<file path="src/rtl/booth_ctrl_pkg.sv">
// Shared types for the Booth multiplier sequencer: state encodings, Booth pair codes, control word.
// No logic of its own; helpers are pure combinational functions.
// Control word fields map one-to-one onto the datapath enables.
package booth_ctrl_pkg;

    typedef enum logic [3:0] {
        ST_IDLE   = 4'd0,
        ST_LOAD_M = 4'd1,
        ST_LOAD_Q = 4'd2,
        ST_EVAL   = 4'd3,
        ST_ADD    = 4'd4,
        ST_SUB    = 4'd5,
        ST_NOP    = 4'd6,
        ST_SHIFT  = 4'd7,
        ST_OUT_A  = 4'd8,
        ST_OUT_Q  = 4'd9,
        ST_DONE   = 4'd10
    } state_t;

    typedef enum logic [1:0] {
        BOOTH_NOP = 2'd0,
        BOOTH_ADD = 2'd1,
        BOOTH_SUB = 2'd2
    } booth_op_t;

    typedef struct packed {
        logic load_m;
        logic load_q;
        logic clear_a;
        logic load_a;
        logic add_sub;
        logic shift_en;
        logic out_a;
        logic out_q;
        logic busy;
        logic done;
    } ctrl_t;

    // Booth recoding of the {Q[0], Q[-1]} pair
    function automatic booth_op_t booth_decode(input logic q0, input logic q_m1);
        booth_op_t op;
        op = BOOTH_NOP;
        case ({q0, q_m1})
            2'b10:   op = BOOTH_SUB;
            2'b01:   op = BOOTH_ADD;
            default: op = BOOTH_NOP;
        endcase
        return op;
    endfunction

    // Next-state rule; last_iter is the counter's pre-increment terminal flag
    function automatic state_t fsm_next(input state_t st, input logic start,
                                        input logic q0, input logic q_m1,
                                        input logic last_iter);
        state_t nxt;
        nxt = ST_IDLE;
        case (st)
            ST_IDLE:   nxt = start ? ST_LOAD_M : ST_IDLE;
            ST_LOAD_M: nxt = ST_LOAD_Q;
            ST_LOAD_Q: nxt = ST_EVAL;
            ST_EVAL: begin
                case (booth_decode(q0, q_m1))
                    BOOTH_SUB: nxt = ST_SUB;
                    BOOTH_ADD: nxt = ST_ADD;
                    default:   nxt = ST_NOP;
                endcase
            end
            ST_ADD, ST_SUB, ST_NOP: nxt = ST_SHIFT;
            ST_SHIFT:  nxt = last_iter ? ST_OUT_A : ST_EVAL;
            ST_OUT_A:  nxt = ST_OUT_Q;
            ST_OUT_Q:  nxt = ST_DONE;
            default:   nxt = ST_IDLE;
        endcase
        return nxt;
    endfunction

    // Moore output decode: every enable is a pure function of the state
    function automatic ctrl_t ctrl_decode(input state_t st);
        ctrl_t c;
        c = '0;
        case (st)
            ST_LOAD_M: begin c.load_m = 1'b1; c.busy = 1'b1; end
            ST_LOAD_Q: begin c.load_q = 1'b1; c.clear_a = 1'b1; c.busy = 1'b1; end
            ST_EVAL:   c.busy = 1'b1;
            ST_ADD:    begin c.load_a = 1'b1; c.busy = 1'b1; end
            ST_SUB:    begin c.load_a = 1'b1; c.add_sub = 1'b1; c.busy = 1'b1; end
            ST_NOP:    c.busy = 1'b1;
            ST_SHIFT:  begin c.shift_en = 1'b1; c.busy = 1'b1; end
            ST_OUT_A:  begin c.out_a = 1'b1; c.busy = 1'b1; end
            ST_OUT_Q:  begin c.out_q = 1'b1; c.busy = 1'b1; end
            ST_DONE:   c.done = 1'b1;
            default:   c = '0;
        endcase
        return c;
    endfunction

endpackage

</file>
<file path="src/rtl/booth_ctrl_if.sv">
// Bundle between the Booth sequencer and its requester/datapath.
// Pure wiring, no latency.
// No flow control: start is a level request, busy tells the requester when it is ignored.
interface booth_ctrl_if;
    logic start;
    logic q0;
    logic q_m1;
    logic load_m;
    logic load_q;
    logic clear_a;
    logic load_a;
    logic add_sub;
    logic shift_en;
    logic out_a;
    logic out_q;
    logic busy;
    logic done;

    modport master (
        output start, q0, q_m1,
        input  load_m, load_q, clear_a, load_a, add_sub, shift_en, out_a, out_q, busy, done
    );

    modport slave (
        input  start, q0, q_m1,
        output load_m, load_q, clear_a, load_a, add_sub, shift_en, out_a, out_q, busy, done
    );
endinterface

</file>
<file path="src/rtl/booth_ctrl_iter_cnt.sv">
// Iteration counter for multi-cycle ALU sequencers; term flags the final iteration.
// term is combinational from the count register (visible the cycle the count reaches width-1).
// No backpressure: clear has priority over increment.
module booth_ctrl_iter_cnt #(
    parameter int width = 8
) (
    input  logic clk,
    input  logic reset,
    input  logic clr,
    input  logic inc,
    output logic term
);
    localparam int CW = $clog2(width);

    logic [CW-1:0] cnt;

    // Count iterations; cleared at operand load so a stale count never leaks into a new op
    always_ff @(posedge clk) begin
        if (reset || clr) begin
            cnt <= '0;
        end else if (inc) begin
            cnt <= cnt + 1'b1;
        end
    end

    assign term = (cnt == CW'(width - 1));

endmodule

</file>
<file path="src/rtl/booth_ctrl.sv">
// Radix-2 Booth multiplier sequencer driving the A/Q/M register enables and outbus selects.
// Fixed 3*width+5 cycles from start sampled to done; enables are registered Moore outputs.
// No backpressure: start is honoured only in IDLE; requests while busy or done are dropped.
module booth_ctrl #(
    parameter int width = 8
) (
    input  logic         clk,
    input  logic         reset,
    booth_ctrl_if.slave  bus
);
    import booth_ctrl_pkg::*;

    state_t state;
    ctrl_t  ctrl_q;
    logic   last_iter;

    // Shared counter: cleared while Q is loaded, advanced once per shift
    booth_ctrl_iter_cnt #(.width(width)) u_iter_cnt (
        .clk   (clk),
        .reset (reset),
        .clr   (state == ST_LOAD_Q),
        .inc   (state == ST_SHIFT),
        .term  (last_iter)
    );

    // Sequencer: next state and its decoded enables are registered together,
    // so every output is glitch-free and depends on the state alone
    always_ff @(posedge clk) begin
        if (reset) begin
            state  <= ST_IDLE;
            ctrl_q <= '0;
        end else begin
            state  <= fsm_next(state, bus.start, bus.q0, bus.q_m1, last_iter);
            ctrl_q <= ctrl_decode(fsm_next(state, bus.start, bus.q0, bus.q_m1, last_iter));
        end
    end

    assign bus.load_m   = ctrl_q.load_m;
    assign bus.load_q   = ctrl_q.load_q;
    assign bus.clear_a  = ctrl_q.clear_a;
    assign bus.load_a   = ctrl_q.load_a;
    assign bus.add_sub  = ctrl_q.add_sub;
    assign bus.shift_en = ctrl_q.shift_en;
    assign bus.out_a    = ctrl_q.out_a;
    assign bus.out_q    = ctrl_q.out_q;
    assign bus.busy     = ctrl_q.busy;
    assign bus.done     = ctrl_q.done;

endmodule

</file>
<file path="src/flat_wrapper.sv">
// flat-port wrapper written by rule: the top's interface ports become plain ports
module booth_ctrl_flat import booth_ctrl_pkg::*;
#(
    parameter int width = 8
)
  (clk, reset, bus_start, bus_q0, bus_q_m1, bus_load_m, bus_load_q, bus_clear_a, bus_load_a, bus_add_sub, bus_shift_en, bus_out_a, bus_out_q, bus_busy, bus_done);
  booth_ctrl_if bus_i ();
  input  logic clk;
  input  logic reset;
  input wire logic [$bits(bus_i.start)-1:0] bus_start;
  input wire logic [$bits(bus_i.q0)-1:0] bus_q0;
  input wire logic [$bits(bus_i.q_m1)-1:0] bus_q_m1;
  output wire logic [$bits(bus_i.load_m)-1:0] bus_load_m;
  output wire logic [$bits(bus_i.load_q)-1:0] bus_load_q;
  output wire logic [$bits(bus_i.clear_a)-1:0] bus_clear_a;
  output wire logic [$bits(bus_i.load_a)-1:0] bus_load_a;
  output wire logic [$bits(bus_i.add_sub)-1:0] bus_add_sub;
  output wire logic [$bits(bus_i.shift_en)-1:0] bus_shift_en;
  output wire logic [$bits(bus_i.out_a)-1:0] bus_out_a;
  output wire logic [$bits(bus_i.out_q)-1:0] bus_out_q;
  output wire logic [$bits(bus_i.busy)-1:0] bus_busy;
  output wire logic [$bits(bus_i.done)-1:0] bus_done;
  assign bus_i.start = bus_start;
  assign bus_i.q0 = bus_q0;
  assign bus_i.q_m1 = bus_q_m1;
  assign bus_load_m = bus_i.load_m;
  assign bus_load_q = bus_i.load_q;
  assign bus_clear_a = bus_i.clear_a;
  assign bus_load_a = bus_i.load_a;
  assign bus_add_sub = bus_i.add_sub;
  assign bus_shift_en = bus_i.shift_en;
  assign bus_out_a = bus_i.out_a;
  assign bus_out_q = bus_i.out_q;
  assign bus_busy = bus_i.busy;
  assign bus_done = bus_i.done;
  booth_ctrl #(.width(width)) u_core (.clk(clk), .reset(reset), .bus(bus_i));
endmodule
</file>
<file path="config.mk">
export PLATFORM = ihp-sg13g2
export DESIGN_NAME = booth_ctrl_flat
export DESIGN_NICKNAME = d
export VERILOG_FILES = /design/src/rtl/booth_ctrl_pkg.sv /design/src/rtl/booth_ctrl_if.sv /design/src/rtl/booth_ctrl_iter_cnt.sv /design/src/rtl/booth_ctrl.sv /design/src/flat_wrapper.sv
export SDC_FILE = /design/constraint.sdc
export NUM_CORES = 1
export LEC_CHECK = 0
export ABC_AREA = 1
export ABC_CLOCK_PERIOD_IN_PS = 1000
export BUFFER_PORTS_ARGS = -buffer_cell sg13g2_buf_4
export CORE_AREA = 24 24 87 90
export DETAILED_ROUTE_END_ITERATION = 10
export DIE_AREA = 0 0 111 114
export GPL_ROUTABILITY_DRIVEN = 0
export HOLD_SLACK_MARGIN = 0.1
export SLEW_MARGIN = 10
export SYNTH_ARGS = -nofsm -noshare
export SYNTH_HDL_FRONTEND = slang
export SYNTH_SLANG_ARGS = --single-unit
</file>
<file path="constraint.sdc">
create_clock -name clk -period 1 [get_ports clk]
set_input_delay 0.1 -clock clk [delete_from_list [all_inputs] [get_ports clk]]
set_output_delay 0.1 -clock clk [all_outputs]
set_load 0.05 [all_outputs]
</file>
==> impl_results.md, run 1 <==
- Most frequent cell after synthesis: nor2_1
- VDD IR max: 5.97 mV
- Crit path kind: reg2reg
- Library cells used by synthesis: 21
- Setup TNS: 0 ps
- Syn. warnings: 1
- Largest delay share family, worst path: simple AND/OR/NAND/NOR gates
- Worst Setup End Kind: flop
- Clock latency on the worst-skew pair: 180 ps
- Grt ovf: 0
- Final Hold Vio Count: 0
- Top post-synthesis cells by count: nor2_1, dfrbpq_1, nand2_1, nor3_1, nand2_2
- Slowest cell on crit path: dfrbpq_1
- Vias in the first global route: 649
- Leak: 130 nW
- Max-Cap Viols: 0
- Die area: 12700 µm²
- Ratio of cells with drive above 1 in the final layout: 33.3%
- H-tree levels: 2
- Max-fanout violation count: 0
- WL final: 2310 µm
- Average routed wire per standard cell: 17.9 µm
- Final period util: 91.4%
- RSZ-0062 raised after global routing: false
- Buffers added on ports: 14
- Core area: 3800 µm²
- Worst hold slack: 142 ps
- P_int: 1.26 mW
- Clk buf depth: 2
- FF+latch count, synth: 16
- Routed Antenna Nets: 0
- Hold Path Origin: bus_q_m1
- WP buf/inv: 1
- Most common flop cell mapped by yosys: dfrbpq_1
- Crit Path Max Fanout: 4
- Width of the die: 111 µm
- Via count: 632
- Site Rows: 16
- Initial Util: 37.9%
- Worst-path cell chain: nand2_2 > inv_2 > nand2_2 > nor2_1 > nor2_2 > nand2_1 > nor2_1 > nand2_1 > nand2_1 > nand2_2
- Largest area contributor in the netlist: dfrbpq_1
- Post-Layout Inst Area: 1860 µm²
- Final min period: 914 ps
- Synthesized area per cell: 15.7 µm²
- FF-to-FF Start: u_core.state[1]
- Worst endpoint required time: 1070 ps
- 1st-pass router iterations: 4
- Nets: 136
- Via/cell ratio: 4.90
- Worst EP arrival: 990 ps
- Largest net degree at the start of global routing: 9
- # DRC: 0
- Clk pin slew, worst setup/hold paths: 50 ps
- CP Launch Point: u_core.state[1]
- Initial DRC count: 47
- Flop pwr share: 58.9%
- Tap cell count: 0
- All-layer global routing usage: 2.90%
- CP max stage delay: 240 ps
- Combinational group share of total power: 27.6%
- Worst clock skew: 6.19 ps
- Worst hold-check path type: in2reg
- Sw Ratio: 27.1%
- Register area share after synthesis: 54.4%
- Run status: complete, no violations
- Worst slew pin tran: 172 ps
- Inserted Clock Buffers: 5
- Root Driver: buf_2
- Max Fclk: 1090 MHz
- Sw power: 0.469 mW
- Worst rel slew slack: 93.2%
- Synth top area cells: dfrbpq_1, nor2_1, nand2_2
- Setup crit start kind: flop
- IO Pins: 15
- Synth Instances: 92
- Total power divided by cell area: 933 nW/µm²
- Diode count: 0
- Initial antenna violation count: 0
- Post-Place Cell Area: 1750 µm²
- Post-Syn Area: 1440 µm²
- Pins Over Slew Limit: 0
- Clk pwr share: 13.4%
- Die Ht: 114 µm
- Post-DP HPWL: 1910 µm
- Sink Count: 16
- Final setup fails: 0
- Yosys top cell area share: 54.4%
- Area growth syn-to-layout: 28.8%
- First-pass GRT wire length: 3860 µm
- CTS tree: built
## path summary, 6_finish.rpt
kind | end | slack, ps | cells after the start
worst max-delay path | u_core.bus.busy | 90 | 10
worst max register to register | u_core.bus.busy | 90 | 10
worst min-delay path | u_core.bus.add_sub | 140 | 3
worst min register to register | u_core.bus.out_q | 300 | 1
## logic make-up (layout without fill, tap and decap cells)
group	Yosys count	count (layout)	synth area share, %
flip-flops	16	16	54.4
AND/OR/NAND/NOR	60	60	36.6
XOR/XNOR	1	1	1.01
other	1	16	0.504
buffers and inverters	11	33	5.16
AO/OA/AOI/OAI	3	3	2.27
## flip-flops by register name, summed over array words and instances, names as in the netlist
name	cells
u_core.state	4
u_core.u_iter_cnt.cnt	3
u_core.bus.add_sub	1
u_core.bus.busy	1
u_core.bus.done	1
u_core.bus.load_a	1
u_core.bus.load_m	1
u_core.bus.load_q	1
u_core.bus.out_a	1
u_core.bus.out_q	1
u_core.bus.shift_en	1
## timing repair
action	CTS	global route
setup buffers	0	0
setup endpoints to repair	0	1
hold buffers	3	0
hold endpoints to repair	4	0
resized for setup	0	4
## per-layer routing
layer   global-route usage [%]  wire (µm)  share of wire [%]
Metal2                    7.60       1310                 57
Metal5                       0          0                  0
Metal4                       0         19               0.82
Metal3                    4.43        981                 42
## worst min-delay path: cells and delay by family
family,cells,cell delay [ps]
buffers and inverters,1,70
AND/OR/NAND/NOR,2,120
## power by group through the flow
stage	clock network (mW)	registers, mW	logic (mW)
6_report	0.233	1.02	0.479
2_1_floorplan	0	1.09	0.271
4_1_cts	0.241	1.02	0.478
3_5_place_dp	0	1.03	0.469
3_3_place_gp	0	1.03	0.469
5_1_grt	0.263	1.03	0.530
## stage by stage
| step | power, mW | cells | setup WS (ps) | utilization (%) |
|---|---|---|---|---|
| floorplan | 1.36 | 107 | 196 | - |
| global placement | 1.50 | 121 | 89.7 | 46.1 |
| detailed placement | 1.50 | 121 | 75.8 | 46.1 |
| CTS | 1.73 | 129 | 55.7 | 48.6 |
| global route | 1.82 | 129 | 3.27 | 48.8 |
| finish | 1.73 | 129 | 86.4 | 48.8 |
## cell type report
type / instances / area (µm²)
tie: 16 / 116
fill: 233 / 1950
clock buffer: 5 / 45.4
sequential: 16 / 789
multi-input combinational: 64 / 579
timing repair buffer: 19 / 267
inverter: 9 / 59.9
## placed cells by master, fill, tap and decap left out, drive strengths merged, types with 2 or more instances in the layout
master and count:
nand3 2, nor3 9, tiehi 16, dfrbpq 16
inv 9, a21oi 2, nand2 19, nor2 22
buf 21, dlygate4sd3 3, nor2b 5
No activity file was read; power rests on OpenSTA's default activity.
==> run 2, diff against run 1 <==
BUFFER_PORTS_ARGS = -buffer_cell sg13g2_buf_2   (was -buffer_cell sg13g2_buf_4)
==> run 2 against run 1 <==
Compared with the run above:
- cell count is 0.78% higher
- clock skew is 1.1 ps lower
- sequential power barely moved
- combinational power down 5.2%
- sequential cell count is the same
- global-route usage down 0.074 points
- total power fell by 1.5%
- critical path type is now in2reg
==> impl_results.md, run 2 (same netlist as run 1, synthesis figures left out) <==
- Nets: 137
- Worst slack at placement: 99.1 ps
- Inserted Clock Buffers: 5
- Worst setup margin: 80.6 ps
- Worst rel slew slack: 92.9%
- Clk pin slew, worst setup/hold paths: 50 ps
- Busiest grt layer: Metal2
- Post-DP HPWL: 1870 µm
- Via count: 628
- Post-Place Cells: 121
- Worst endpoint required time: 1080 ps
- Post-Place Cell Area: 1680 µm²
- Die Ht: 114 µm
- Sink Count: 16
- WL final: 2370 µm
- Vias in the first global route: 646
- 1st-pass router iterations: 4
- Max reg flops: 4
- Final setup fails: 0
- Root Driver: buf_2
- Area growth syn-to-layout: 23.7%
- VDD IR max: 4.67 mV
- Ratio of cells with drive above 1 in the final layout: 31.5%
- Max Fclk: 1090 MHz
- Final min period: 919 ps
- CP Launch Point: bus_q0
- Total power: 1.70 mW
- Metal2 Usage GRT: 7.33%
- Worst hold-check path type: in2reg
- Crit Path Max Fanout: 2
- FF-to-FF Start: u_core.state[0]
- Biggest regs: u_core.state (4), u_core.u_iter_cnt.cnt (3)
- GR Util Metal3: 4.38%
- Via/cell ratio: 4.83
- Total power divided by cell area: 957 nW/µm²
- Clk buf depth: 2
- Worst clock skew: 5.09 ps
- Diode count: 0
- Width of the die: 111 µm
- Worst EP arrival: 1000 ps
- H-tree levels: 2
- Post-Layout Inst Area: 1780 µm²
- Final period util: 91.9%
- RSZ-0062 raised after global routing: false
- IO Pins: 15
- Run status: complete, no violations
- Tap cell count: 0
- Worst slew pin tran: 177 ps
- Most frequent cells in the layout: buf_2, nor2_1, tiehi, dfrbpq_1, nand2_1
- Hold Path Origin: bus_q_m1
- CTS tree: built
- Setup crit start kind: input port
- Buffers added on ports: 14
- Initial antenna violation count: 0
- Initial DRC count: 47
- Pins Over Slew Limit: 0
- Crit path kind: in2reg
- Routed Antenna Nets: 0
- Largest net degree at the start of global routing: 9
- Metal4 usage: 0%
- Site Rows: 16
- Core area: 3800 µm²
- Fillers: 238
- Cell Count, Final, Fillers Out: 130
- Clock latency on the worst-skew pair: 190 ps
- Worst Setup End Kind: flop
- Grt ovf: 0
- Max-Cap Viols: 0
- Setup TNS: 0 ps
- Initial Util: 37.9%
- Biggest register: u_core.state
- Leak: 133 nW
- Final Hold Vio Count: 0
- Max-fanout violation count: 0
- Die area: 12700 µm²
- Average routed wire per standard cell: 18.2 µm
- First-pass GRT wire length: 3720 µm
- Commonest non-fill, non-tap cell in the layout: buf_2
- # DRC: 0
- All-layer global routing usage: 2.83%
==> run 2: through the flow <==
step | hold slack [ps] | utilization (%)
after floorplan | 154 | -
after global placement | 247 | 44.1
after detailed placement | 247 | 44.1
after CTS | 115 | 46.6
after global routing | 111 | 46.9
final | 123 | 46.9
==> run 2: area by class of cell <==
type                    count  area [µm²]  area share (%)
clock buffers               5        45.4            2.55
tie cells                  16         116            6.52
flip-flops and latches     16         787            44.2
inverters                   9        59.9            3.36
multi-input cells          64         575            32.3
repair buffers             20         198            11.1
==> run 2: path summary, 6_finish.rpt <==
| check | end | slack, ps | depth (start not counted) |
|---|---|---|---|
| max | u_core.bus.busy | 80 | 8 |
| min | u_core.bus.add_sub | 120 | 3 |
| max reg2reg | u_core.bus.busy | 80 | 8 |
| min reg2reg | u_core.u_iter_cnt.cnt[2] | 320 | 2 |
==> run 2: critical path, cell delays in order <==
cell and delay [ps]:
dlygate4sd3_1 360, buf_2 80, xnor2_1 90, nand2_1 60
nand3_1 120, nor2b_2 90, nand2_2 60, nand2_2 40
==> run 2: routing by layer <==
metal	vias to the layer above	wire length, µm	share of wire (%)
Metal1	356	-	-
Metal2	264	1310	55
Metal3	8	1040	44
Metal4	0	20	0.84
Metal5	-	0	0
==> run 2: power by group <==
group | internal [mW] | switching (mW) | total (mW)
sequential | 0.979 | 0.0369 | 1.02
clock | 0.0986 | 0.136 | 0.235
combinational | 0.157 | 0.297 | 0.454
==> run 2: what timing repair did <==
| action | in CTS | in global routing |
|---|---|---|
| hold buffers | 3 | 0 |
| endpoints found under the hold margin | 4 | 0 |
| gates resized for setup | 0 | 2 |
| setup endpoints to repair | 0 | 1 |
| setup buffers | 0 | 1 |
==> run 3, diff against run 2 <==
CORE_AREA = 18 18 81 84   (was 24 24 87 90)
DIE_AREA = 0 0 99 102   (was 0 0 111 114)
PLACE_DENSITY = 0.55   (was not set)
==> run 3 against run 2 <==
Compared with the run above:
- critical path depth up 1
- setup slack worse by 9.4 ps
- non-clock buffer count is 1 higher
- sequential cell count unchanged
- cell count is 0.77% higher
- routed wire length is 2.2% lower
- clock-buffer cell count unchanged
- sequential share of layout area is 0.29 points lower
- first-iteration DRC count down 28%
- total power increased by 0.94%
- utilization decreased by 1.9 points
- critical endpoint unchanged
==> impl_results.md, run 3 (same netlist as run 1, synthesis figures left out) <==
- Max Fclk: 1080 MHz
- Worst Setup End Kind: flop
- VDD IR max: 5.33 mV
- Max-fanout violation count: 0
- Max-Cap Viols: 0
- Worst endpoint required time: 1080 ps
- All-layer global routing usage: 3.59%
- Nets: 138
- Run status: complete, no violations
- Post-DP HPWL: 1820 µm
- Core area: 4010 µm²
- Area growth syn-to-layout: 25.1%
- Setup crit start kind: input port
- Commonest non-fill, non-tap cell in the layout: buf_2
- Biggest regs: u_core.state (4), u_core.u_iter_cnt.cnt (3)
- CP Launch Point: bus_q0
- Crit Path Max Fanout: 2
- Final Hold Vio Count: 0
- Vias in the first global route: 664
- Top cell by count, worst path: nand2_1
- Post-Layout Inst Area: 1800 µm²
- Flop pwr share: 59.5%
- Site Rows: 17
- Worst-path cell chain: dlygate4sd3_1 > buf_2 > xnor2_1 > nand2_1 > nand3_1 > nor2_1 > nand2_1 > nand2_1 > nand2_2
- Buffers added on ports: 14
- Worst Hold Path EP: u_core.bus.add_sub
- Sw power: 0.471 mW
- IO Pins: 15
- Hold Path Origin: bus_q_m1
- Max reg flops: 4
- Worst EP arrival: 1000 ps
- # DRC: 0
- Initial antenna violation count: 0
- Metal4 WL: 34 µm
- Worst setup margin: 71.1 ps
- First-pass GRT wire length: 3760 µm
- P_int: 1.25 mW
- Via/cell ratio: 4.86
- Hold Crit Depth: 3
- Initial DRC count: 34
- R2R depth: 8
- Sw Ratio: 27.4%
- Clock latency on the worst-skew pair: 180 ps
- Average routed wire per standard cell: 17.7 µm
- Metal3 WL: 967 µm
- Largest delay share family, worst path: buffers and inverters
- DRT Metal2 WL: 1320 µm
- Most frequent cells in the layout: buf_2, nor2_1, tiehi, dfrbpq_1, nand2_1
- Biggest register: u_core.state
- Slowest cell on crit path: dlygate4sd3_1
- Final setup fails: 0
- Die Ht: 102 µm
- Total power divided by cell area: 955 nW/µm²
- Initial Util: 35.9%
- 1st-pass router iterations: 4
- Worst hold-check path type: in2reg
- Tap cell count: 0
- WP buf/inv: 2
- Via count: 637
- Crit path kind: in2reg
- Worst slack at placement: 97.6 ps
- Leak: 144 nW
- Routed Antenna Nets: 0
- Clk buf depth: 2
- Final period util: 92.9%
- CP max stage delay: 360 ps
- Combinational group share of total power: 27.1%
- Worst slew pin tran: 193 ps
- Worst clock skew: 2.23 ps
- Clk pwr share: 13.5%
- Largest net degree at the start of global routing: 9
- Sink Count: 16
- H-tree levels: 2
- Clk pin slew, worst setup/hold paths: 50 ps
- Ratio of cells with drive above 1 in the final layout: 34.4%
- FF-to-FF Start: u_core.state[3]
- Die area: 10100 µm²
- Width of the die: 99 µm
- FF-to-FF setup slack: 110 ps
- Root Driver: buf_2
- Grt ovf: 0
- Diode count: 0
- Pins Over Slew Limit: 0
- Inserted Clock Buffers: 5
- WL final: 2320 µm
- Top Layer Used: Metal4
- Worst rel slew slack: 92.3%
- Final min period: 929 ps
- CTS tree: built
- Post-Place Cell Area: 1680 µm²
- R2r endpoint: u_core.bus.busy
[run 3: cell count changes in the layout (fill, tap and decap cells not counted)]
cell | before | now
dfrbpq_2 | 2 | 4
nor3_1 | 9 | 8
dfrbpq_1 | 14 | 12
inv_1 | 5 | 4
inv_2 | 3 | 4
nor3_2 | 0 | 1
buf_1 | 3 | 4
[run 3: layout make-up]
class	instances	area, µm²
clock buffer	5	45.4
fill	255	2210
inverter	9	61.7
multi-input combinational	64	582
sequential	16	791
tie	16	116
timing repair buffer	21	205
[run 3: worst max-delay path by stage]
stage / endpoint / slack (ps) / cells after the start
finish: u_core.bus.busy / 70 / 9
global route: u_core.bus.busy / -0.1 / 8
CTS: u_core.bus.busy / 70 / 7
detailed placement: u_core.bus.busy / 100 / 7
global placement: u_core.bus.busy / 60 / 8
floorplan: u_core.bus.busy / 200 / 8
[run 3: timing repair]
item / in CTS / in global routing
setup buffers: 0 / 1
setup endpoints to repair: 0 / 1
hold buffers: 3 / 0
hold endpoints to repair: 4 / 0
gates resized for setup: 0 / 6
[run 3: worst min-delay path, cell delays in order]
cell and delay, ps:
buf_2 60, nand2b_1 80, nor3_1 40
[run 3: power groups by stage]
stage	clock (mW)	sequential [mW]	combinational, mW
6_report	0.232	1.02	0.466
5_1_grt	0.282	1.03	0.517
4_1_cts	0.245	1.01	0.448
3_5_place_dp	0	1.02	0.438
3_3_place_gp	0	1.02	0.444
2_1_floorplan	0	1.09	0.271
[run 3: per-layer routing]
layer / track usage, % / up-vias
Metal3: 5.50 / 9
Metal1: - / 360
Metal5: 0 / -
Metal2: 9.21 / 268
Metal4: 0 / 0
[run 3: per-stage QoR]
step / total power, mW / std cells / TNS, ps / hold slack (ps) / utilization [%]
2_1_floorplan: 1.36 / 107 / 0 / 154 / -
3_3_place_gp: 1.47 / 122 / 0 / 261 / 42.0
3_5_place_dp: 1.46 / 122 / 0 / 257 / 42.0
4_1_cts: 1.70 / 130 / 0 / 118 / 44.3
5_1_grt: 1.83 / 131 / -0.0998 / 106 / 44.9
6_report: 1.72 / 131 / 0 / 125 / 44.9
